This run uses the ASAP7 PDK with modified .lib files. The gates' delay, capacitance and power values were changed, so the results differ from those of the original ASAP7. The other PDK files (.lef, .gds, wire RC) are unchanged.

File: config.mk
export PLATFORM = asap7
export DESIGN_NAME = hazard_stall_ctrl
export DESIGN_NICKNAME = d
export VERILOG_FILES = /design/src/rtl/hazard_stall_ctrl_pkg.sv /design/src/rtl/hazard_stall_ctrl_mdu_counter.sv /design/src/rtl/hazard_stall_ctrl.sv
export SDC_FILE = /design/constraint.sdc
export NUM_CORES = 1
export LEC_CHECK = 0
export ABC_CLOCK_PERIOD_IN_PS = 310
export BUFFER_PORTS_ARGS = -buffer_cell BUFx2_ASAP7_75t_R
export CORE_MARGIN = 1
export CORE_UTILIZATION = 40
export CORNER = TC
export DETAILED_ROUTE_END_ITERATION = 7
export PLACE_DENSITY = 0.71
export SYNTH_ARGS = -nofsm -noshare
export SYNTH_HDL_FRONTEND = slang
export SYNTH_HIERARCHICAL = 1
export SYNTH_MINIMUM_KEEP_SIZE = 0
export SYNTH_SLANG_ARGS = --single-unit
export TC_NLDM_LIB_FILES = /design/modified/asap7sc7p5t_AO_RVT_TT_nldm_211120.lib /design/modified/asap7sc7p5t_INVBUF_RVT_TT_nldm_220122.lib /design/modified/asap7sc7p5t_OA_RVT_TT_nldm_211120.lib /design/modified/asap7sc7p5t_SIMPLE_RVT_TT_nldm_211120.lib /design/modified/asap7sc7p5t_SEQ_RVT_TT_nldm_220123.lib
File: constraint.sdc
# times in ps, capacitances in fF
create_clock -name clk -period 310 [get_ports clk]
set_clock_uncertainty 20 [all_clocks]
set_input_delay 62 -clock clk [delete_from_list [all_inputs] [get_ports clk]]
set_output_delay 62 -clock clk [all_outputs]
set_load 5 [all_outputs]
File: src/rtl/hazard_stall_ctrl_pkg.sv
// ---------------------------------------------------------------------------
// hazard_stall_ctrl_pkg
// Shared definitions for the pipeline interlock controller: the MDU tracking
// FSM state type, the StallCause encodings and the $zero register number.
// Optional feature macro used by the top level: HAZARD_PERF_CNT_EN.
// ---------------------------------------------------------------------------
package hazard_stall_ctrl_pkg;

  // MDU tracking FSM: RUN while the MDU is idle, MDU_BUSY while counting down
  typedef enum logic {
    RUN      = 1'b0,
    MDU_BUSY = 1'b1
  } mduState_t;

  // StallCause is {mduHazard, loadUse}
  localparam logic [1:0] CAUSE_NONE = 2'b00;
  localparam logic [1:0] CAUSE_LU   = 2'b01;
  localparam logic [1:0] CAUSE_MDU  = 2'b10;
  localparam logic [1:0] CAUSE_BOTH = 2'b11;

  // Register $zero never creates a true dependence
  localparam logic [4:0] REG_ZERO = 5'd0;

endpackage

File: src/rtl/hazard_stall_ctrl_mdu_counter.sv
// ---------------------------------------------------------------------------
// mdu_busy_counter
// Tracks how long the multi-cycle multiply/divide unit stays busy after an
// accepted mult/div. An accepted issue loads MDU_LATENCY; the counter then
// decrements every cycle and returns to RUN when it would pass through 1->0.
//
// Ports:
//   clk       core clock
//   rst_n     asynchronous active-low reset
//   issue     accepted mult/div issue this cycle (only honoured in RUN)
//   mduState  current FSM state (RUN / MDU_BUSY)
//   mduBusy   registered busy flag, high exactly MDU_LATENCY cycles
// ---------------------------------------------------------------------------
module mdu_busy_counter
  import hazard_stall_ctrl_pkg::*;
#(
  parameter int MDU_LATENCY = 4,
  parameter int CNT_W       = 4
) (
  input  logic      clk,
  input  logic      rst_n,
  input  logic      issue,
  output mduState_t mduState,
  output logic      mduBusy
);

  logic [CNT_W-1:0] count;

  // Single-process FSM with the countdown and the registered busy flag.
  // Busy is written alongside the state so it is high exactly while the
  // counter is nonzero, starting the cycle after the issue.
  always_ff @(posedge clk or negedge rst_n) begin
    if (!rst_n) begin
      mduState <= RUN;
      count    <= '0;
      mduBusy  <= 1'b0;
    end else begin
      case (mduState)
        RUN: begin
          if (issue) begin
            mduState <= MDU_BUSY;
            count    <= CNT_W'(MDU_LATENCY);
            mduBusy  <= 1'b1;
          end
        end
        MDU_BUSY: begin
          if (count == CNT_W'(1)) begin
            mduState <= RUN;
            count    <= '0;
            mduBusy  <= 1'b0;
          end else begin
            count <= count - CNT_W'(1);
          end
        end
        default: begin
          mduState <= RUN;
          count    <= '0;
          mduBusy  <= 1'b0;
        end
      endcase
    end
  end

endmodule

File: src/rtl/hazard_stall_ctrl.sv
// ---------------------------------------------------------------------------
// hazard_stall_ctrl
// Pipeline interlock controller for the 5-stage MIPS32 core. Covers the
// hazards forwarding cannot resolve: load-use, MDU latency, and control
// hazards from jumps and taken branches.
//
// Ports:
//   clk, rst_n         clock, asynchronous active-low reset
//   IFID_RegRs/RegRt   source fields of the instruction in ID
//   ID_UsesRt          ID instruction reads rt
//   ID_Jump            j/jal/jr in ID
//   ID_MduStart        mult/div in ID
//   ID_MduRead         mfhi/mflo in ID
//   IDEX_RegRt         destination rt of the instruction in EX
//   IDEX_MemRead       EX instruction is a load
//   EX_BranchTaken     branch resolved taken in EX
//   PCWrite            PC update enable
//   IFID_Write         IF/ID register enable
//   IDEX_Bubble        zero ID/EX control signals
//   IFID_Flush         squash IF/ID
//   IDEX_Flush         squash ID/EX
//   MDU_Busy           registered MDU busy flag
//   StallCause         {mduHazard, loadUse}
//   StallCycles        (HAZARD_PERF_CNT_EN only) saturating stall count
//   FlushCycles        (HAZARD_PERF_CNT_EN only) saturating IF/ID flush count
//
// Optional feature macro: HAZARD_PERF_CNT_EN adds the two perf counters.
// ---------------------------------------------------------------------------
module hazard_stall_ctrl
  import hazard_stall_ctrl_pkg::*;
#(
  parameter int MDU_LATENCY = 4,
  parameter int CNT_W       = 4
) (
  input  logic        clk,
  input  logic        rst_n,
  input  logic [4:0]  IFID_RegRs,
  input  logic [4:0]  IFID_RegRt,
  input  logic        ID_UsesRt,
  input  logic        ID_Jump,
  input  logic        ID_MduStart,
  input  logic        ID_MduRead,
  input  logic [4:0]  IDEX_RegRt,
  input  logic        IDEX_MemRead,
  input  logic        EX_BranchTaken,
  output logic        PCWrite,
  output logic        IFID_Write,
  output logic        IDEX_Bubble,
  output logic        IFID_Flush,
  output logic        IDEX_Flush,
  output logic        MDU_Busy,
`ifdef HAZARD_PERF_CNT_EN
  output logic [15:0] StallCycles,
  output logic [15:0] FlushCycles,
`endif
  output logic [1:0]  StallCause
);

  mduState_t mduState;
  logic      loadUse;
  logic      mduHazard;
  logic      stall;
  logic      jumpFlush;
  logic      mduIssue;

  mdu_busy_counter #(
    .MDU_LATENCY (MDU_LATENCY),
    .CNT_W       (CNT_W)
  ) uMduCounter (
    .clk      (clk),
    .rst_n    (rst_n),
    .issue    (mduIssue),
    .mduState (mduState),
    .mduBusy  (MDU_Busy)
  );

  // Hazard detection. Everything is qualified with rst_n so that the
  // outputs show the pass-through values while reset is held.
  always_comb begin
    loadUse   = rst_n && IDEX_MemRead && (IDEX_RegRt != REG_ZERO) &&
                ((IDEX_RegRt == IFID_RegRs) ||
                 (ID_UsesRt && (IDEX_RegRt == IFID_RegRt)));
    mduHazard = rst_n && (mduState == MDU_BUSY) && (ID_MduRead || ID_MduStart);
    stall     = loadUse || mduHazard;
    // A stalled jump simply stays in ID, so it flushes once the stall clears
    jumpFlush = rst_n && ID_Jump && !stall && !EX_BranchTaken;
    // Blocked issues never load the counter; they retry from ID later
    mduIssue  = rst_n && (mduState == RUN) && ID_MduStart && !stall &&
                !EX_BranchTaken && !jumpFlush;
  end

  // Priority mux: taken branch > stall > jump. The MDU countdown keeps
  // running under a branch flush because the MDU op is already past EX.
  always_comb begin
    PCWrite     = 1'b1;
    IFID_Write  = 1'b1;
    IDEX_Bubble = 1'b0;
    IFID_Flush  = 1'b0;
    IDEX_Flush  = 1'b0;
    StallCause  = CAUSE_NONE;
    if (!rst_n) begin
      PCWrite = 1'b1;
    end else if (EX_BranchTaken) begin
      IFID_Flush = 1'b1;
      IDEX_Flush = 1'b1;
    end else if (stall) begin
      PCWrite     = 1'b0;
      IFID_Write  = 1'b0;
      IDEX_Bubble = 1'b1;
      StallCause  = {mduHazard, loadUse};
    end else if (jumpFlush) begin
      IFID_Flush = 1'b1;
    end
  end

`ifdef HAZARD_PERF_CNT_EN
  // Saturating performance counters; a stall overridden by a taken branch
  // is not counted as a stall cycle.
  always_ff @(posedge clk or negedge rst_n) begin
    if (!rst_n) begin
      StallCycles <= '0;
      FlushCycles <= '0;
    end else begin
      if (stall && !EX_BranchTaken && (StallCycles != 16'hFFFF)) begin
        StallCycles <= StallCycles + 16'd1;
      end
      if (IFID_Flush && (FlushCycles != 16'hFFFF)) begin
        FlushCycles <= FlushCycles + 16'd1;
      end
    end
  end
`endif

endmodule

File: asap7_excerpts/config.mk
# Excerpt of asap7/config.mk
# The design's config.mk overrides what is set with ?=.
export DONT_USE_CELLS          = *x1p*_ASAP7* *xp*_ASAP7*
export DONT_USE_CELLS          += SDF* ICG*
export IO_PLACER_H             ?= M4
export IO_PLACER_V             ?= M5
export MIN_ROUTING_LAYER       ?= M2
export MIN_CLK_ROUTING_LAYER   ?= M4
export MAX_ROUTING_LAYER       ?= M7
File: asap7_excerpts/tech.lef
# Excerpt of asap7/lef/asap7_tech_1x_201209.lef
LAYER M2
  TYPE ROUTING ;
  DIRECTION HORIZONTAL ;
  WIDTH 0.018 ;
  PITCH 0.045 0.036 ;
END M2
LAYER M3
  TYPE ROUTING ;
  DIRECTION VERTICAL ;
  PITCH 0.036 ;
  WIDTH 0.018 ;
END M3
LAYER M4
  TYPE ROUTING ;
  DIRECTION HORIZONTAL ;
  PITCH 0.048 ;
  WIDTH 0.024 ;
END M4
LAYER M5
  TYPE ROUTING ;
  DIRECTION VERTICAL ;
  PITCH 0.048 ;
  WIDTH 0.024 ;
END M5
LAYER M6
  TYPE ROUTING ;
  DIRECTION HORIZONTAL ;
  PITCH 0.064 ;
  WIDTH 0.032 ;
END M6
LAYER M7
  TYPE ROUTING ;
  DIRECTION VERTICAL ;
  PITCH 0.064 ;
  WIDTH 0.032 ;
  TYPE ROUTING ;
  DIRECTION VERTICAL ;
END M7
# Excerpt of asap7/lef/asap7sc7p5t_28_R_1x_220121a.lef
SITE asap7sc7p5t
  CLASS CORE ;
  SIZE 0.054 BY 0.270 ;
END asap7sc7p5t
File: asap7_excerpts/setRC.tcl
# Excerpt of asap7/setRC.tcl
# Resistance in kohm and capacitance in fF, per um of wire. Final timing uses extracted values instead.
set_layer_rc -layer M2 -resistance 4.62311E-02 -capacitance 1.84542E-01
set_layer_rc -layer M3 -resistance 3.63251E-02 -capacitance 1.53955E-01
set_layer_rc -layer M4 -resistance 2.03083E-02 -capacitance 1.89434E-01
set_layer_rc -layer M5 -resistance 1.93005E-02 -capacitance 1.71593E-01
set_layer_rc -layer M6 -resistance 1.18619E-02 -capacitance 1.76146E-01
set_layer_rc -layer M7 -resistance 1.25311E-02 -capacitance 1.47030E-01
set_wire_rc -signal -resistance 3.23151E-02 -capacitance 1.73323E-01
set_wire_rc -clock -resistance 5.13971E-02 -capacitance 1.44549E-01
File: asap7_excerpts/modified/cells.lib
/* Modified .lib (not the original ASAP7 values) */
/* An excerpt, not the whole library; the values are the modified ones that the flow read. It holds,
   for a selection of cell families, the type with the most instances after synthesis of run 1. It
   also covers part of the worst setup path after synthesis of run 1. Delay tables are given for
   some arcs of that path, cut to the rows and columns near its slews and loads. Where several
   tables fit an arc's edges, the slowest sets its delay; tables that set no delay on this path are
   left out. The other tables are samples, cut to their first index points. All files have the units
   and conditions of the first. Other cells, attributes and tables are omitted. */
/* /design/modified/asap7sc7p5t_AO_RVT_TT_nldm_211120.lib (modified) */
library (asap7sc7p5t_AO_RVT_TT_nldm_211120) {
  delay_model : table_lookup;
  capacitive_load_unit (1,ff);
  leakage_power_unit : "1pW";
  time_unit : "1ps";
  voltage_unit : "1V";
  nom_voltage : 0.7;
  lu_table_template (delay_template_7x7_x1) {
    variable_1 : input_net_transition;
    variable_2 : total_output_net_capacitance;
  }
  cell (AOI21x1_ASAP7_75t_R) {
    area : 0.11664;
    leakage_power () {
      value : 233.605;
    }
    pin (Y) {
      direction : output;
      function : "(!A1 * !B) + (!A2 * !B)";
      timing () {
        related_pin : "B";
        timing_sense : negative_unate;
        timing_type : combinational;
        when : "(A1 * !A2)";
        cell_rise (delay_template_7x7_x1) {
          index_1 ("20, 40");
          index_2 ("2.88, 5.76, 11.52");
          values ( \
            "29.2258, 43.1777, 70.9431", \
            "37.3078, 51.4668, 79.048" \
          );
        }
      }
    }
    pin (A1) {
      direction : input;
      capacitance : 1.64653;
    }
    pin (A2) {
      direction : input;
      capacitance : 1.42567;
    }
    pin (B) {
      direction : input;
      capacitance : 1.67887;
    }
  }
}
/* /design/modified/asap7sc7p5t_INVBUF_RVT_TT_nldm_220122.lib (modified) */
library (asap7sc7p5t_INVBUF_RVT_TT_nldm_211120) {
  lu_table_template (delay_template_7x7_x1) {
    variable_1 : input_net_transition;
    variable_2 : total_output_net_capacitance;
  }
  cell (BUFx2_ASAP7_75t_R) {
    area : 0.0729;
    leakage_power () {
      value : 130.969;
    }
    pin (Y) {
      direction : output;
      function : "A";
      timing () {
        related_pin : "A";
        timing_sense : positive_unate;
        timing_type : combinational;
        cell_rise (delay_template_7x7_x1) {
          index_1 ("40, 80");
          index_2 ("1.44, 2.88, 5.76");
          values ( \
            "30.9446, 34.7648, 41.5776", \
            "39.1726, 43.1066, 49.9688" \
          );
        }
      }
    }
    pin (A) {
      direction : input;
      capacitance : 0.694563;
    }
  }
  cell (INVx1_ASAP7_75t_R) {
    area : 0.04374;
    leakage_power () {
      value : 54.2283;
    }
    pin (Y) {
      direction : output;
      function : "!A";
    }
    pin (A) {
      direction : input;
      capacitance : 0.719116;
    }
  }
  cell (INVx6_ASAP7_75t_R) {
    area : 0.11664;
    pin (Y) {
      direction : output;
      function : "!A";
      timing () {
        related_pin : "A";
        timing_sense : negative_unate;
        timing_type : combinational;
        cell_fall (delay_template_7x7_x1) {
          index_1 ("40, 80, 160");
          index_2 ("5.76, 11.52, 23.04");
          values ( \
            "16.1035, 22.2757, 31.4119", \
            "21.1143, 29.6936, 42.2872", \
            "27.4824, 39.2407, 56.8884" \
          );
        }
      }
    }
    pin (A) {
      direction : input;
      capacitance : 4.03963;
    }
  }
}
/* /design/modified/asap7sc7p5t_OA_RVT_TT_nldm_211120.lib (modified) */
library (asap7sc7p5t_OA_RVT_TT_nldm_211120) {
  lu_table_template (delay_template_7x7_x1) {
    variable_1 : input_net_transition;
    variable_2 : total_output_net_capacitance;
  }
  cell (OA211x2_ASAP7_75t_R) {
    area : 0.11664;
    pin (Y) {
      direction : output;
      function : "(A1 * B * C) + (A2 * B * C)";
      timing () {
        related_pin : "B";
        timing_sense : positive_unate;
        timing_type : combinational;
        when : "(A1 * A2 * C)";
        cell_fall (delay_template_7x7_x1) {
          index_1 ("20, 40");
          index_2 ("1.44, 2.88");
          values ( \
            "41.7412, 45.9254", \
            "49.6369, 53.7657" \
          );
        }
      }
    }
    pin (A1) {
      direction : input;
      capacitance : 0.566187;
    }
    pin (A2) {
      direction : input;
      capacitance : 0.599613;
    }
    pin (B) {
      direction : input;
      capacitance : 0.456822;
    }
    pin (C) {
      direction : input;
      capacitance : 0.469167;
    }
  }
  cell (OAI21x1_ASAP7_75t_R) {
    area : 0.11664;
    leakage_power () {
      value : 161.098;
    }
    pin (Y) {
      direction : output;
      function : "(!A1 * !A2) + (!B)";
    }
    pin (A1) {
      direction : input;
      capacitance : 1.29038;
    }
    pin (A2) {
      direction : input;
      capacitance : 1.1049;
    }
    pin (B) {
      direction : input;
      capacitance : 1.4508;
    }
  }
}
/* /design/modified/asap7sc7p5t_SIMPLE_RVT_TT_nldm_211120.lib (modified) */
library (asap7sc7p5t_SIMPLE_RVT_TT_nldm_211120) {
  lu_table_template (delay_template_7x7_x1) {
    variable_1 : input_net_transition;
    variable_2 : total_output_net_capacitance;
  }
  power_lut_template (power_template_7x7_x1) {
    variable_1 : input_transition_time;
    variable_2 : total_output_net_capacitance;
  }
  cell (AND2x2_ASAP7_75t_R) {
    area : 0.08748;
    leakage_power () {
      value : 260.628;
    }
    pin (Y) {
      direction : output;
      function : "(A * B)";
      timing () {
        related_pin : "B";
        timing_sense : positive_unate;
        timing_type : combinational;
        cell_fall (delay_template_7x7_x1) {
          index_1 ("5, 10, 20");
          index_2 ("5.76, 11.52, 23.04");
          values ( \
            "19.728, 26.7106, 40.2886", \
            "20.9552, 27.9462, 41.5295", \
            "23.5969, 30.5543, 44.1396" \
          );
        }
      }
      internal_power () {
        related_pin : "B";
        rise_power (power_template_7x7_x1) {
          index_1 ("5, 10, 20");
          index_2 ("1.44, 2.88");
          values ( \
            "0.222373, 0.23244", \
            "0.218078, 0.228035", \
            "0.210341, 0.21612" \
          );
        }
      }
    }
    pin (A) {
      direction : input;
      capacitance : 0.560658;
    }
    pin (B) {
      direction : input;
      capacitance : 0.610534;
    }
  }
  cell (NAND2x1_ASAP7_75t_R) {
    area : 0.08748;
    leakage_power () {
      value : 143.24;
    }
    pin (Y) {
      direction : output;
      function : "(!A) + (!B)";
      timing () {
        related_pin : "A";
        timing_sense : negative_unate;
        timing_type : combinational;
        cell_rise (delay_template_7x7_x1) {
          index_1 ("5, 10, 20");
          index_2 ("0.72, 1.44");
          values ( \
            "9.54693, 12.274", \
            "11.1251, 13.9417", \
            "14.4906, 17.2541" \
          );
        }
      }
    }
    pin (A) {
      direction : input;
      capacitance : 1.16842;
    }
    pin (B) {
      direction : input;
      capacitance : 1.16859;
    }
  }
  cell (NOR2x1_ASAP7_75t_R) {
    area : 0.08748;
    leakage_power () {
      value : 100.117;
    }
    pin (Y) {
      direction : output;
      function : "(!A * !B)";
      timing () {
        related_pin : "A";
        timing_sense : negative_unate;
        timing_type : combinational;
        cell_rise (delay_template_7x7_x1) {
          index_1 ("5, 10, 20");
          index_2 ("0.72, 1.44");
          values ( \
            "9.30614, 12.1194", \
            "10.8138, 13.6492", \
            "13.2076, 16.3627" \
          );
        }
      }
    }
    pin (A) {
      direction : input;
      capacitance : 1.20163;
    }
    pin (B) {
      direction : input;
      capacitance : 1.22062;
    }
  }
  cell (OR3x1_ASAP7_75t_R) {
    area : 0.08748;
    leakage_power () {
      value : 95.8229;
    }
    pin (Y) {
      direction : output;
      function : "(A) + (B) + (C)";
      timing () {
        related_pin : "A";
        timing_sense : positive_unate;
        timing_type : combinational;
        cell_rise (delay_template_7x7_x1) {
          index_1 ("5, 10, 20");
          index_2 ("0.72, 1.44");
          values ( \
            "10.6438, 13.092", \
            "11.9843, 14.4279", \
            "14.2843, 16.7338" \
          );
        }
      }
    }
    pin (A) {
      direction : input;
      capacitance : 0.63883;
    }
    pin (B) {
      direction : input;
      capacitance : 0.597307;
    }
    pin (C) {
      direction : input;
      capacitance : 0.597616;
    }
  }
  cell (TIEHIx1_ASAP7_75t_R) {
    area : 0.04374;
    leakage_power () {
      value : 1.47308;
    }
    pin (H) {
      direction : output;
      function : "1";
    }
  }
  cell (XNOR2x1_ASAP7_75t_R) {
    area : 0.17496;
    leakage_power () {
      value : 455.402;
    }
    pin (Y) {
      direction : output;
      function : "(A * B) + (!A * !B)";
      timing () {
        related_pin : "A";
        timing_sense : positive_unate;
        timing_type : combinational;
        when : "B";
        cell_rise (delay_template_7x7_x1) {
          index_1 ("5, 10");
          index_2 ("0.72, 1.44");
          values ( \
            "16.3919, 18.2397", \
            "17.6126, 19.3792" \
          );
        }
      }
      internal_power () {
        related_pin : "B";
        when : "!A";
        rise_power (power_template_7x7_x1) {
          index_1 ("5, 10");
          index_2 ("0.72, 1.44");
          values ( \
            "0.502072, 0.50503", \
            "0.497907, 0.50043" \
          );
        }
      }
    }
    pin (A) {
      direction : input;
      capacitance : 2.30973;
    }
    pin (B) {
      direction : input;
      capacitance : 2.30485;
    }
  }
}
/* /design/modified/asap7sc7p5t_SEQ_RVT_TT_nldm_220123.lib (modified) */
library (asap7sc7p5t_SEQ_RVT_TT_nldm_220123) {
  lu_table_template (delay_template_7x7) {
    variable_1 : input_net_transition;
    variable_2 : total_output_net_capacitance;
  }
  power_lut_template (passive_power_template_7x1) {
    variable_1 : input_transition_time;
  }
  cell (DFFASRHQNx1_ASAP7_75t_R) {
    area : 0.37908;
    leakage_power () {
      value : 291.441;
    }
    pin (QN) {
      direction : output;
      function : "IQN";
      timing () {
        related_pin : "CLK";
        timing_sense : non_unate;
        timing_type : rising_edge;
        cell_rise (delay_template_7x7) {
          index_1 ("5, 10, 20");
          index_2 ("5.76, 11.52");
          values ( \
            "95.7215, 125.098", \
            "97.8145, 127.192", \
            "101.878, 131.28" \
          );
        }
      }
    }
    pin (CLK) {
      direction : input;
      capacitance : 0.513818;
      internal_power () {
        when : "(!D * !RESETN * !SETN * !QN)";
        rise_power (passive_power_template_7x1) {
          index_1 ("5, 10");
          values ( \
            "0.469945, 0.46483" \
          );
        }
      }
    }
    pin (D) {
      direction : input;
      capacitance : 0.623464;
    }
    pin (RESETN) {
      direction : input;
      capacitance : 0.821167;
    }
    pin (SETN) {
      direction : input;
      capacitance : 1.19819;
    }
    ff (IQN,IQNN) {
      clear : "!SETN";
      clocked_on : "CLK";
      next_state : "!D";
      preset : "!RESETN";
    }
  }
}
The following results are with the modified .lib, not the original.
Word-level counts from Yosys, hierarchy flattened
Index checks and enable logic that the tools add are counted.
Storage, ports and cells
  input port bits: 23
  flip-flop bits (word level): 6
  output and inout port bits: 8
Operators by class
  reduce and logical (&&, ||, !) cells: 22
  bitwise operators: 1
  add/sub/neg operators: 1
  multiplexer cells: 24
  equality and inequality tests: 5
Operators by type and width (number)
  1-bit two-way mux: 16
  1-bit logical AND: 14
  5-bit == test: 2
  4-bit two-way mux: 2
  4-bit case mux with 2 select lines: 1
  2-bit two-way mux: 3
  5-bit nonzero test: 1
  4-bit by 1-bit == test with 1-bit output (second input constant): 1
  2-bit inequality test (second input constant): 2
  1-bit case mux with 2 select lines: 2
  4-bit by 1-bit subtractor with 4-bit output (second input constant): 1
  1-bit logical NOT: 3
  1-bit logical OR: 3
  2-bit AND reduction: 1
  1-bit inverter: 1

Depth between registers and ports, before layout
Gate-level depths: netlist of run 1.
  depth after elaboration: 12
  gate-level depth with buffers: 7
  depth with buffers taken out: 7

Hierarchy
Netlist of run 1, hierarchy kept.
Modules (own cells, without submodules)
  mdu_busy_counter: area each 4.447 um^2, times used 1, cells each 28
  hazard_stall_ctrl: area each 3.893 um^2, times used 1, cells each 33

Least setup slack after synthesis of run 1
No wires, ideal clock.
  path type: reg-to-output
  start point: reg uMduCounter.mduState
  end point: out PCWrite
  path slack: -64.4 ps
  arrival time: 292.4 ps
  cell stages (with the launch flop): 6
  path through: DFFASRHQNx1 INVx6 OA211x2 AND2x2 AOI21x1 BUFx2
On the way
  cells in the longest elaborated chain, start to end: 6
RTL lines
  start: declaration: RTL line hazard_stall_ctrl_mdu_counter.sv:23  | output mduState_t mduState,
  start signal: assignment: RTL line hazard_stall_ctrl_mdu_counter.sv:34  | mduState <= RUN;
  start signal: assignment: RTL line hazard_stall_ctrl_mdu_counter.sv:41  | mduState <= MDU_BUSY;
  start signal: assignment: RTL line hazard_stall_ctrl_mdu_counter.sv:48  | mduState <= RUN;
  1-bit logical AND (2 in a row): RTL line hazard_stall_ctrl.sv:83  | mduHazard = rst_n && (mduState == MDU_BUSY) && (ID_MduRead || ID_MduStart);
  1-bit logical OR: RTL line hazard_stall_ctrl.sv:84  | stall = loadUse || mduHazard;
  1-bit two-way mux (3 in a row)
  end: declaration: RTL line hazard_stall_ctrl.sv:46  | output logic PCWrite,
No other way between the ends.

Worst setup path in the final report of run 1
  start point: reg uMduCounter.mduState
  end point: out IFID_Flush
On the way
  cells in the longest elaborated chain, start to end: 10
RTL lines
  1-bit logical AND * (2 in a row): RTL line hazard_stall_ctrl.sv:83
  1-bit logical OR *: RTL line hazard_stall_ctrl.sv:84
  1-bit logical NOT: RTL line hazard_stall_ctrl.sv:86  | jumpFlush = rst_n && ID_Jump && !stall && !EX_BranchTaken;
  1-bit logical AND (2 in a row): RTL line hazard_stall_ctrl.sv:86
  1-bit two-way mux: RTL line hazard_stall_ctrl.sv:111  | end else if (jumpFlush) begin
  1-bit two-way mux *: RTL line hazard_stall_ctrl.sv:106  | end else if (stall) begin
  1-bit two-way mux *: RTL line hazard_stall_ctrl.sv:103  | end else if (EX_BranchTaken) begin
  1-bit two-way mux *: RTL line hazard_stall_ctrl.sv:101  | if (!rst_n) begin
  end: declaration: RTL line hazard_stall_ctrl.sv:49  | output logic IFID_Flush,
Every way passes the cells marked *; elsewhere a longest branch is shown, timed or not.

Cells and area after synthesis of run 1, for the excerpt's cell types
Instances and area
  XNOR2x1: number 10, area 1.750 um^2
  INVx1: number 7, area 0.306 um^2
  DFFASRHQNx1: number 6, area 2.274 um^2
  AND2x2: number 6, area 0.525 um^2
  AOI21x1: number 3, area 0.350 um^2
  OR3x1: number 3, area 0.262 um^2
  OAI21x1: number 2, area 0.233 um^2
  NAND2x1: number 2, area 0.175 um^2
  INVx6: number 1, area 0.117 um^2
  OA211x2: number 1, area 0.117 um^2
  NOR2x1: number 1, area 0.087 um^2
  BUFx2: number 1, area 0.073 um^2
  TIEHIx1: number 1, area 0.044 um^2
  other types (12): number 17, area 2.027 um^2
  all cells: number 61, area 8.340 um^2

Slew, load and delay along the worst setup path after synthesis of run 1
No wires, ideal clock.
Launch
  path type: reg-to-output
  clock arrival at the launching flip-flop: 0.0 ps
Arc by arc
  DFFASRHQNx1: arc CLK->QN, edge in and out rise->rise, input slew 0.0 ps, output load 8.84 fF, arc delay 109.3 ps
  INVx6: arc A->Y, edge in and out rise->fall, input slew 107.1 ps, output load 6.36 fF, arc delay 24.3 ps
  OA211x2: arc B->Y, edge in and out fall->fall, input slew 29.7 ps, output load 1.21 fF, arc delay 44.9 ps
  AND2x2: arc B->Y, edge in and out fall->fall, input slew 15.4 ps, output load 7.52 fF, arc delay 24.5 ps
  AOI21x1: arc B->Y, edge in and out fall->rise, input slew 21.4 ps, output load 5.69 fF, arc delay 43.4 ps
  BUFx2: arc A->Y, edge in and out rise->rise, input slew 69.3 ps, output load 5.00 fF, arc delay 45.9 ps
End of the path
  arrival time: 292.4 ps
  required time: 228.0 ps
  path slack: -64.4 ps

The following results are with the modified .lib, not the original.
==> results of run 1 <==
placed cells by master, fill, tap and decap left out, types with 2 or more instances in the layout:
cell type and n:
NAND2x1 2, OR3x1 3, INVx1 7, BUFx6f 3
AND3x1 2, XNOR2x1 10, OAI21x1 2, AOI21x1 3
AND5x1 3, DFFASRHQNx1 6, AO21x2 3, AND2x2 5
BUFx2 27, BUFx3 11, TIEHIx1 6
final cells by class:
| type | instances | area (µm²) | share of cell area [%] |
|---|---|---|---|
| multi-input cells | 45 | 5.58 | 43.5 |
| clock buffers | 3 | 0.219 | 1.70 |
| well taps | 32 | 0.933 | 7.26 |
| inverters | 8 | 0.423 | 3.29 |
| repair buffers | 38 | 3.15 | 24.5 |
| tie cells | 6 | 0.262 | 2.04 |
| flip-flops and latches | 6 | 2.27 | 17.7 |
layer usage:
layer / global-route usage [%] / vias to the layer above / routed length, µm
M1: - / 277 / -
M2: 10.9 / 345 / 59
M3: 9.58 / 48 / 78
M4: 3.07 / 24 / 21
M5: 4.97 / 0 / 20
M6: 0 / 0 / 0
M7: 0 / - / 0
how the worst max path moves through the flow:
stage	startpoint	to	slack, ps	cells after the start
floorplan	uMduCounter/mduState$_DFF_PN0_	PCWrite	-55	5
global placement	uMduCounter/mduState$_DFF_PN0_	IFID_Flush	-19	6
detailed placement	uMduCounter/mduState$_DFF_PN0_	IFID_Flush	-21	6
CTS	uMduCounter/mduState$_DFF_PN0_	IFID_Flush	-64	6
global route	uMduCounter/mduState$_DFF_PN0_	IFID_Flush	-71	6
finish	uMduCounter/mduState$_DFF_PN0_	IFID_Flush	-63	6
stage by stage:
step,std cells,TNS [ps]
6_report,138,-200
5_1_grt,138,-244
4_1_cts,137,-188
3_5_place_dp,133,-128
3_3_place_gp,133,-116
2_1_floorplan,66,-126
what timing repair did:
action | 4_1_cts | 5_1_grt
pin swaps | 1 | 0
setup endpoints to repair | 6 | 6
setup buffers | 1 | 1
resized for setup | 8 | 3
power by group:
part | switching, mW | internal, mW | leakage [nW]
Combinational | 0.0524 | 0.0765 | 12.0
Sequential | 0.0209 | 0.0705 | 1.06
Clock | 0.00904 | 0.0166 | 0.196
state kept, by name, indices dropped and copies added (netlist names):
name	count
uMduCounter/mduState	1
uMduCounter/count	4
uMduCounter/mduBusy	1
logic make-up (layout without fill, tap and decap cells):
logic type	after synthesis	after routing	synth area share, %
other	1	6	0.524
buffers and inverters	9	49	5.94
AO/OA/AOI/OAI	13	13	18.4
flip-flops	6	6	27.3
XOR/XNOR	12	12	24.8
AND/OR/NAND/NOR	20	20	23.1
==> run_results.csv, run 1 <==
group,metric,value,unit
timing,slew_headroom,74.0,%
pwr,finalPower,0.246,mW
route,vias_per_cell,5.03,
timing,setup_slack,-62.9,ps
setup_path,cp_data_required_time,228,ps
clock_network,h-tree-depth,1,
setup_path,cpPeakStageDelay,95,ps
global_routing,grt_max_degree,7,
flow_run,maxCapViolations,0,
layout,final_nets,131,
run_status,violations,"negative setup slack",
timing,post-route-period-util,120,%
global_routing,grt_pass1_vias,729,
die,core,19.6,µm²
logic_synthesis,synth_top_cells_by_count,"10 x XNOR2x1, 7 x INVx1, 6 x AND2x2, 6 x DFFASRHQNx1",
setup_path,critPathTopFamily,"flip-flops",
setup_path,cp_data_arrival_time,291,ps
timing,fmax,2.68,GHz
logic_synthesis,post_synth.cell_area_avg,0.137,µm²
logic_synthesis,ys_seq_area_share,27.3,%
setup_path,cp_cell_sequence,"INVx6, OA211x2, OR3x1, OA22x2, OAI21x1, BUFx3",
setup_path,worstRegToRegCells,6,
logic_synthesis,syn_inst,61,
logic_synthesis,ys_types,25,
place,portBuffers,30,
route,vias,694,
global_routing,track_usage,5.68,%
timing,hold_viol_final,0,
logic_synthesis,synth_top_area_share,27.3,%
pwr,irDropWorstVdd,8360,µV
setup_path,critPathBufInv,2,
timing,setup_viol,5,
layout,fin_util,65.6,%
clock_network,clkSinkCount,6,
layout,drive_above_1_share,52.8,%
die,die_area,43.1,µm²
place,dp_hpwl,154,µm
run_status,status,"finished with violations",
layout,nFillCells,119,
layout,postLayoutCellArea,12.8,µm²
logic_synthesis,synth_ff_type,"DFFASRHQNx1",
logic_synthesis,post-synth-top-count-cell,"XNOR2x1",
logic_synthesis,synth_warnings,33,
clock_network,cts_root_buf,"BUFx2",
timing,drv_slew,0,
die,start_util,42.6,%
timing,period_minus_slack,373,ps
route,drtPass1Iterations,1,
die,die_w,6.57,µm
global_routing,grt-ovfl-total,0,
clock_network,clkLatencyLatePin,43,ps
die,ios,31,
logic_synthesis,synth_area,8.34,µm²
die,rows,16,
route,drc,0,
logic_synthesis,synthTopCellsByArea,"DFFASRHQNx1 27%, XNOR2x1 21%, AND2x2 6.3%",
logic_synthesis,ys_async_sr_fraction,100,%
route,finalWirelength,179,µm
place,placed_area,12.2,µm²
clock_network,cts-buffers-inserted,3,
clock_network,cts_hold_buf,0,
logic_synthesis,yosysTopAreaCell,"DFFASRHQNx1",
setup_path,criticalPathCategory,"reg2out",
route,wl_per_cell,1.30,µm
global_routing,grt_pass1_wl,304,µm
timing,worst_pin_slew,83.3,ps
timing,rsz0062_at_grt,"yes",
clock_network,cts_tree,"built",
layout,diodes,0,
hold_path,hp-class,"in2async",
setup_path,rrSetupSlack,12,ps
clock_network,clkTransAtPathRegs,15,ps
setup_path,path_max_fanout,3,
pwr,power_leakage,13.2,nW
clock_network,cts_max_path_buffers,2,
route,drt_iter0_markers,0,
setup_path,critPathCaptureType,"output pin",
die,die_h,6.57,µm
place,gp_congestion,0.474,
logic_synthesis,ys_ff_latch,6,
setup_path,reg2reg_from,"uMduCounter/mduState$_DFF_PN0_",
layout,area_delta_synth_final,54.0,%
pwr,power_density,19200,nW/µm²
timing,hold_ws,10.1,ps
setup_path,cp-start-kind,"register",
setup_path,slowest_stage,"DFFASRHQNx1",
route,antenna_left,0,
setup_path,rr_endpoint,"uMduCounter/count[2]$_DFFE_PN0P_",
place,pre_cts_slack,-21.3,ps
(Power assumes the default switching activity.)
==> inputs of run 2 (changes only) <==
--- a/config.mk
+++ b/config.mk
@@ -7,11 +7,13 @@
 export LEC_CHECK = 0
 export ABC_CLOCK_PERIOD_IN_PS = 310
 export BUFFER_PORTS_ARGS = -buffer_cell BUFx2_ASAP7_75t_R
+export CELL_PAD_IN_SITES_DETAIL_PLACEMENT = 0
+export CELL_PAD_IN_SITES_GLOBAL_PLACEMENT = 2
 export CORE_MARGIN = 1
-export CORE_UTILIZATION = 40
+export CORE_UTILIZATION = 25
 export CORNER = TC
 export DETAILED_ROUTE_END_ITERATION = 7
-export PLACE_DENSITY = 0.71
+export PLACE_DENSITY = 0.73
 export SYNTH_ARGS = -nofsm -noshare
 export SYNTH_HDL_FRONTEND = slang
 export SYNTH_HIERARCHICAL = 1
The following results are with the modified .lib, not the original.
==> run 2 against run 1 <==
Compared with the run above:
- the run still ends with negative setup slack unresolved
- clock-buffer cell count did not move
- sequential share of layout area fell by 0.45 points
- critical path depth did not move
- flip-flop and latch count did not move
- register-to-register slack got worse by 28 ps
- fmax fell by 0.26%
- first-iteration DRC count rose by 13
- critical endpoint unchanged
- largest cell class unchanged
==> run_results.csv, run 2 (synthesized netlist as in run 1, its figures left out) <==
group,metric,value,unit
run_status,status,"finished with violations",
run_status,violations,"negative setup slack",
die,die_w,7.78,µm
die,rows,21,
clock_network,cts_max_path_buffers,2,
clock_network,cts_tree,"built",
layout,area_delta_synth_final,58.0,%
pwr,irDropWorstVdd,9800,µV
route,drtPass1Iterations,3,
timing,setup_slack,-63.8,ps
clock_network,cts_hold_buf,0,
timing,slew_headroom,74.3,%
timing,period_minus_slack,374,ps
timing,rsz0062_at_grt,"yes",
clock_network,clkTransAtPathRegs,15,ps
layout,fin_util,40.6,%
setup_path,slowest_stage,"DFFASRHQNx1",
layout,drive_above_1_share,53.3,%
route,wl_per_cell,1.23,µm
layout,multi_input_comb_area,5.58,µm²
setup_path,criticalPathCategory,"reg2out",
pwr,comb_power_share,54.3,%
timing,worst_pin_slew,82.2,ps
layout,regMostFlops,"uMduCounter/count",
setup_path,path_max_fanout,2,
layout,largest_reg_flops,4,
setup_path,worstRegToRegCells,8,
route,antenna_left,0,
clock_network,clkSinkCount,6,
timing,post-route-period-util,121,%
pwr,p_sw_share,33.1,%
timing,setup_viol,8,
layout,ff_latch_area,2.27,µm²
global_routing,grt_pass1_wl,295,µm
layout,reg.largest.list,"uMduCounter/count (4), uMduCounter/mduBusy (1), uMduCounter/mduState (1)",
pwr,switching_power,0.0846,mW
global_routing,grt-ovfl-total,0,
setup_path,cp_data_arrival_time,292,ps
setup_path,cp-start-kind,"register",
timing,fmax,2.67,GHz
die,start_util,25.7,%
clock_network,cts_root_buf,"BUFx2",
die,ios,31,
setup_path,cp_cell_sequence,"INVx6, OA211x2, OR3x1, OA22x2, OAI21x1, BUFx3",
die,die_area,60.5,µm²
pwr,power_leakage,13.2,nW
setup_path,cp_data_required_time,228,ps
global_routing,grt_pass1_vias,721,
clock_network,clkLatencyLatePin,42,ps
route,finalWirelength,183,µm
timing,fin_tns_setup,-217,ps
route,vias,717,
flow_run,maxCapViolations,0,
place,gp_congestion,0.463,
layout,final_nets,132,
pwr,p_seq_share,35.7,%
die,core,32.5,µm²
global_routing,grt_max_degree,8,
place,portBuffers,30,
setup_path,critPathTopFamily,"flip-flops",
layout,diodes,0,
route,drc,0,
timing,hold_viol_final,0,
layout,nFillCells,181,
setup_path,cpPeakStageDelay,95,ps
setup_path,rr_endpoint,"uMduCounter/count[2]$_DFFE_PN0P_",
route,vias_per_cell,4.81,
setup_path,rrSetupSlack,-17,ps
clock_network,h-tree-depth,1,
route,drt_iter0_markers,13,
pwr,pwr-share-clk,10.0,%
pwr,p_int,0.171,mW
layout,final_common_cell,"BUFx2",
setup_path,critPathCaptureType,"output pin",
clock_network,cts-buffers-inserted,3,
setup_path,reg2reg_from,"uMduCounter/mduState$_DFF_PN0_",
place,dp_hpwl,160,µm
layout,layout_common_cells,"28 x BUFx2, 11 x BUFx3, 10 x XNOR2x1",
timing,drv_slew,0,
hold_path,hp-class,"in2async",
setup_path,critPathBufInv,2,
global_routing,track_usage,3.88,%
die,die_h,7.78,µm
pwr,power_density,19400,nW/µm²
## run 2: final cells by class
cell class                 instances  share of cell area [%]
tap                               42                    9.29
multi-input combinational         45                    42.4
inverter                           8                    3.21
tie                                6                    1.99
sequential                         6                    17.3
clock buffer                       3                    1.66
timing repair buffer              39                    24.2
## run 2: worst reg2reg max path, stage delays in order, from the launching register on
cell,delay [ps]
DFFASRHQNx1,95
INVx6,15
BUFx3,23
BUFx4f,20
OR5x1,38
AOI21x1,24
INVx1,21
AND2x2,21
AOI22x1,18
## run 2: routing by layer
metal | track usage (%) | wire (µm)
M2 | 7.75 | 61
M6 | 0 | 0
M7 | 0 | 0
M3 | 7.33 | 88
M5 | 1.89 | 15
M4 | 2.17 | 18
## run 2: timing repair
action,4_1_cts,5_1_grt
setup buffers,1,3
gates resized for setup,8,1
pin swaps,3,3
endpoints found under the setup margin,5,8
## run 2: through the flow
stage	cells	worst slack, ps	total power, mW	hold slack [ps]	instance area (µm²)
after floorplan	66	-55.3	0.180	16.4	8.63
after global placement	142	-24.0	0.216	51.4	12.4
after detailed placement	142	-22.5	0.215	52.5	12.4
after CTS	146	-65.4	0.249	14.7	12.9
after global routing	149	-71.4	0.262	14.5	13.2
final	149	-63.8	0.256	15.5	13.2
## run 2: how the worst max path moves through the flow
stage,end,cells after the start,from,slack (ps)
floorplan,PCWrite,5,uMduCounter/mduState$_DFF_PN0_,-55
global placement,IFID_Flush,6,uMduCounter/mduState$_DFF_PN0_,-24
detailed placement,IFID_Flush,6,uMduCounter/mduState$_DFF_PN0_,-22
CTS,IFID_Flush,6,uMduCounter/mduState$_DFF_PN0_,-65
global route,IFID_Flush,6,uMduCounter/mduState$_DFF_PN0_,-71
finish,IFID_Flush,6,uMduCounter/mduState$_DFF_PN0_,-64
## run 2: power by group through the flow
stage                     clock (mW)  combinational, mW  sequential [mW]
after floorplan                    0             0.0863           0.0934
after global placement             0              0.123           0.0925
after CTS                     0.0262              0.132           0.0912
after global routing          0.0272              0.143           0.0924
final                         0.0256              0.139           0.0912
after detailed placement           0              0.123           0.0922
==> inputs of run 3 (changes only) <==
--- a/config.mk
+++ b/config.mk
@@ -14,6 +14,7 @@
 export CORNER = TC
 export DETAILED_ROUTE_END_ITERATION = 7
 export PLACE_DENSITY = 0.73
+export SKIP_CTS_REPAIR_TIMING = 1
 export SYNTH_ARGS = -nofsm -noshare
 export SYNTH_HDL_FRONTEND = slang
 export SYNTH_HIERARCHICAL = 1
The following results are with the modified .lib, not the original.
==> run 3 against run 2 <==
Compared with the run above:
- register-to-register slack gained 26 ps
- the run still ends with negative setup slack unresolved
- sequential share of layout area grew 0.39 points
- combinational power is 9% lower
- total power is 4.7% lower
- largest power group unchanged
- worst hold slack got worse by 1.0 ps
- non-clock buffer count shrank 3
- critical path depth stayed put
- via count decreased by 2.1%
- final area fell by 2.2%
- cell count is 2.0% lower
- first-iteration DRC count stayed put
- sequential power about the same
==> run_results.csv, run 3 (synthesized netlist as in run 1, its figures left out) <==
group,metric,value,unit
run_status,status,"finished with violations",
run_status,violations,"negative setup slack",
pwr,power_leakage,12.8,nW
setup_path,path_max_fanout,3,
global_routing,grt-ovfl-total,0,
route,finalWirelength,177,µm
die,die_area,60.5,µm²
layout,final_common_cell,"BUFx2",
place,placed_area,12.4,µm²
timing,worst_pin_slew,81.4,ps
timing,hold_viol_final,0,
setup_path,critPathCaptureType,"output pin",
layout,postLayoutCellArea,12.9,µm²
timing,slew_headroom,74.6,%
pwr,p_seq_share,37.4,%
flow_run,maxCapViolations,0,
clock_network,cts_tree,"built",
die,die_w,7.78,µm
pwr,power_density,18900,nW/µm²
clock_network,cts_max_path_buffers,2,
setup_path,cp-endpoint,"IFID_Flush",
timing,post-route-period-util,121,%
die,start_util,25.7,%
clock_network,cts_root_buf,"BUFx2",
pwr,switching_power,0.0821,mW
layout,ff_latch_area,2.27,µm²
global_routing,grt_pass1_wl,294,µm
place,pre_cts_slack,-22.5,ps
route,drc,0,
timing,drv_slew,0,
pwr,p_sw_share,33.7,%
layout,regMostFlops,"uMduCounter/count",
setup_path,rrSetupSlack,9,ps
global_routing,track_usage,3.85,%
place,gp_congestion,0.463,
pwr,pwr-share-clk,10.5,%
clock_network,cts-buffers-inserted,3,
setup_path,rr_endpoint,"uMduCounter/count[2]$_DFFE_PN0P_",
die,die_h,7.78,µm
pwr,comb_power_share,52.0,%
global_routing,grt_pass1_vias,725,
layout,multi_input_comb_area,5.58,µm²
setup_path,cp_data_required_time,228,ps
layout,instances_no_fill,146,
global_routing,use_m4,2.10,%
clock_network,clkLatencyLatePin,43,ps
place,numPlacedInstances,142,
layout,drive_above_1_share,51.9,%
die,rows,21,
layout,reg.largest.list,"uMduCounter/count (4), uMduCounter/mduBusy (1), uMduCounter/mduState (1)",
pwr,irDropWorstVdd,8650,µV
clock_network,clkTransAtPathRegs,15,ps
route,vias_per_cell,4.81,
route,antenna_left,0,
global_routing,grt_max_degree,8,
setup_path,cp_data_arrival_time,293,ps
layout,area_delta_synth_final,54.5,%
die,core,32.5,µm²
layout,diodes,0,
pwr,p_int,0.162,mW
timing,rsz0062_at_grt,"yes",
die,ios,31,
route,wl_per_cell,1.21,µm
place,dp_hpwl,160,µm
place,portBuffers,30,
global_routing,m2_usage,7.81,%
route,drtPass1Iterations,3,
layout,nFillCells,172,
setup_path,criticalPathCategory,"reg2out",
timing,setup_viol,5,
timing,period_minus_slack,375,ps
route,vias,702,
layout,fin_util,39.7,%
layout,final_nets,129,
route,drt_iter0_markers,13,
hold_path,hp-class,"in2async",
setup_path,worstRegToRegCells,6,
timing,fmax,2.67,GHz
clock_network,h-tree-depth,1,
setup_path,crit_start,"uMduCounter/mduState$_DFF_PN0_",
global_routing,grt_use_m3,7.22,%
setup_path,reg2reg_from,"uMduCounter/mduState$_DFF_PN0_",
layout,largest_reg_flops,4,
timing,setup_slack,-64.9,ps
clock_network,clkSinkCount,6,
layout,layout_common_cells,"28 x BUFx2, 10 x XNOR2x1, 9 x BUFx3",
setup_path,cp-start-kind,"register",
global_routing,grt_most_used_layer,"M2",
-- run 3: per-layer routing --
layer	up-vias	wire (µm)
M5	0	15
M1	276	-
M2	363	58
M3	45	84
M7	-	0
M4	18	18
M6	0	0
-- run 3: cell type report --
class | instances | share of cell area [%]
tap | 42 | 9.50
clock buffer | 3 | 1.70
timing repair buffer | 36 | 22.5
multi-input combinational | 45 | 43.3
inverter | 8 | 3.28
tie | 6 | 2.04
sequential | 6 | 17.6
-- run 3: how the worst min path moves through the flow --
stage                                                  end  depth (start not counted)  slack [ps]
after global routing      uMduCounter/count[2]$_DFFE_PN0P_                          2          14
after CTS                  uMduCounter/mduBusy$_DFFE_PN0P_                          2          15
after global placement     uMduCounter/mduBusy$_DFFE_PN0P_                          1          51
after floorplan           uMduCounter/count[0]$_DFFE_PN0P_                          0          16
after detailed placement   uMduCounter/mduBusy$_DFFE_PN0P_                          1          53
final                      uMduCounter/mduBusy$_DFFE_PN0P_                          2          14
-- run 3: worst max-delay path, stage by stage, from the launching register on --
cell and delay [ps]:
DFFASRHQNx1 95, INVx6 15, OA211x2 42, OR3x1 28, OA22x2 30, OAI21x1 9
BUFx3 29
-- run 3: per-stage QoR --
stage	hold WS, ps	setup TNS, ps	total power, mW
2_1_floorplan	16.4	-126	0.180
3_5_place_dp	52.5	-111	0.215
6_report	14.4	-188	0.244
5_1_grt	14.0	-228	0.251
3_3_place_gp	51.4	-105	0.216
4_1_cts	14.5	-226	0.241
-- run 3: power by group through the flow --
stage               Combinational, mW  Sequential, mW  Clock (mW)
floorplan                      0.0863          0.0934           0
detailed placement              0.123          0.0922           0
global route                    0.131          0.0924      0.0272
global placement                0.123          0.0925           0
CTS                             0.123          0.0912      0.0262
finish                          0.127          0.0912      0.0257
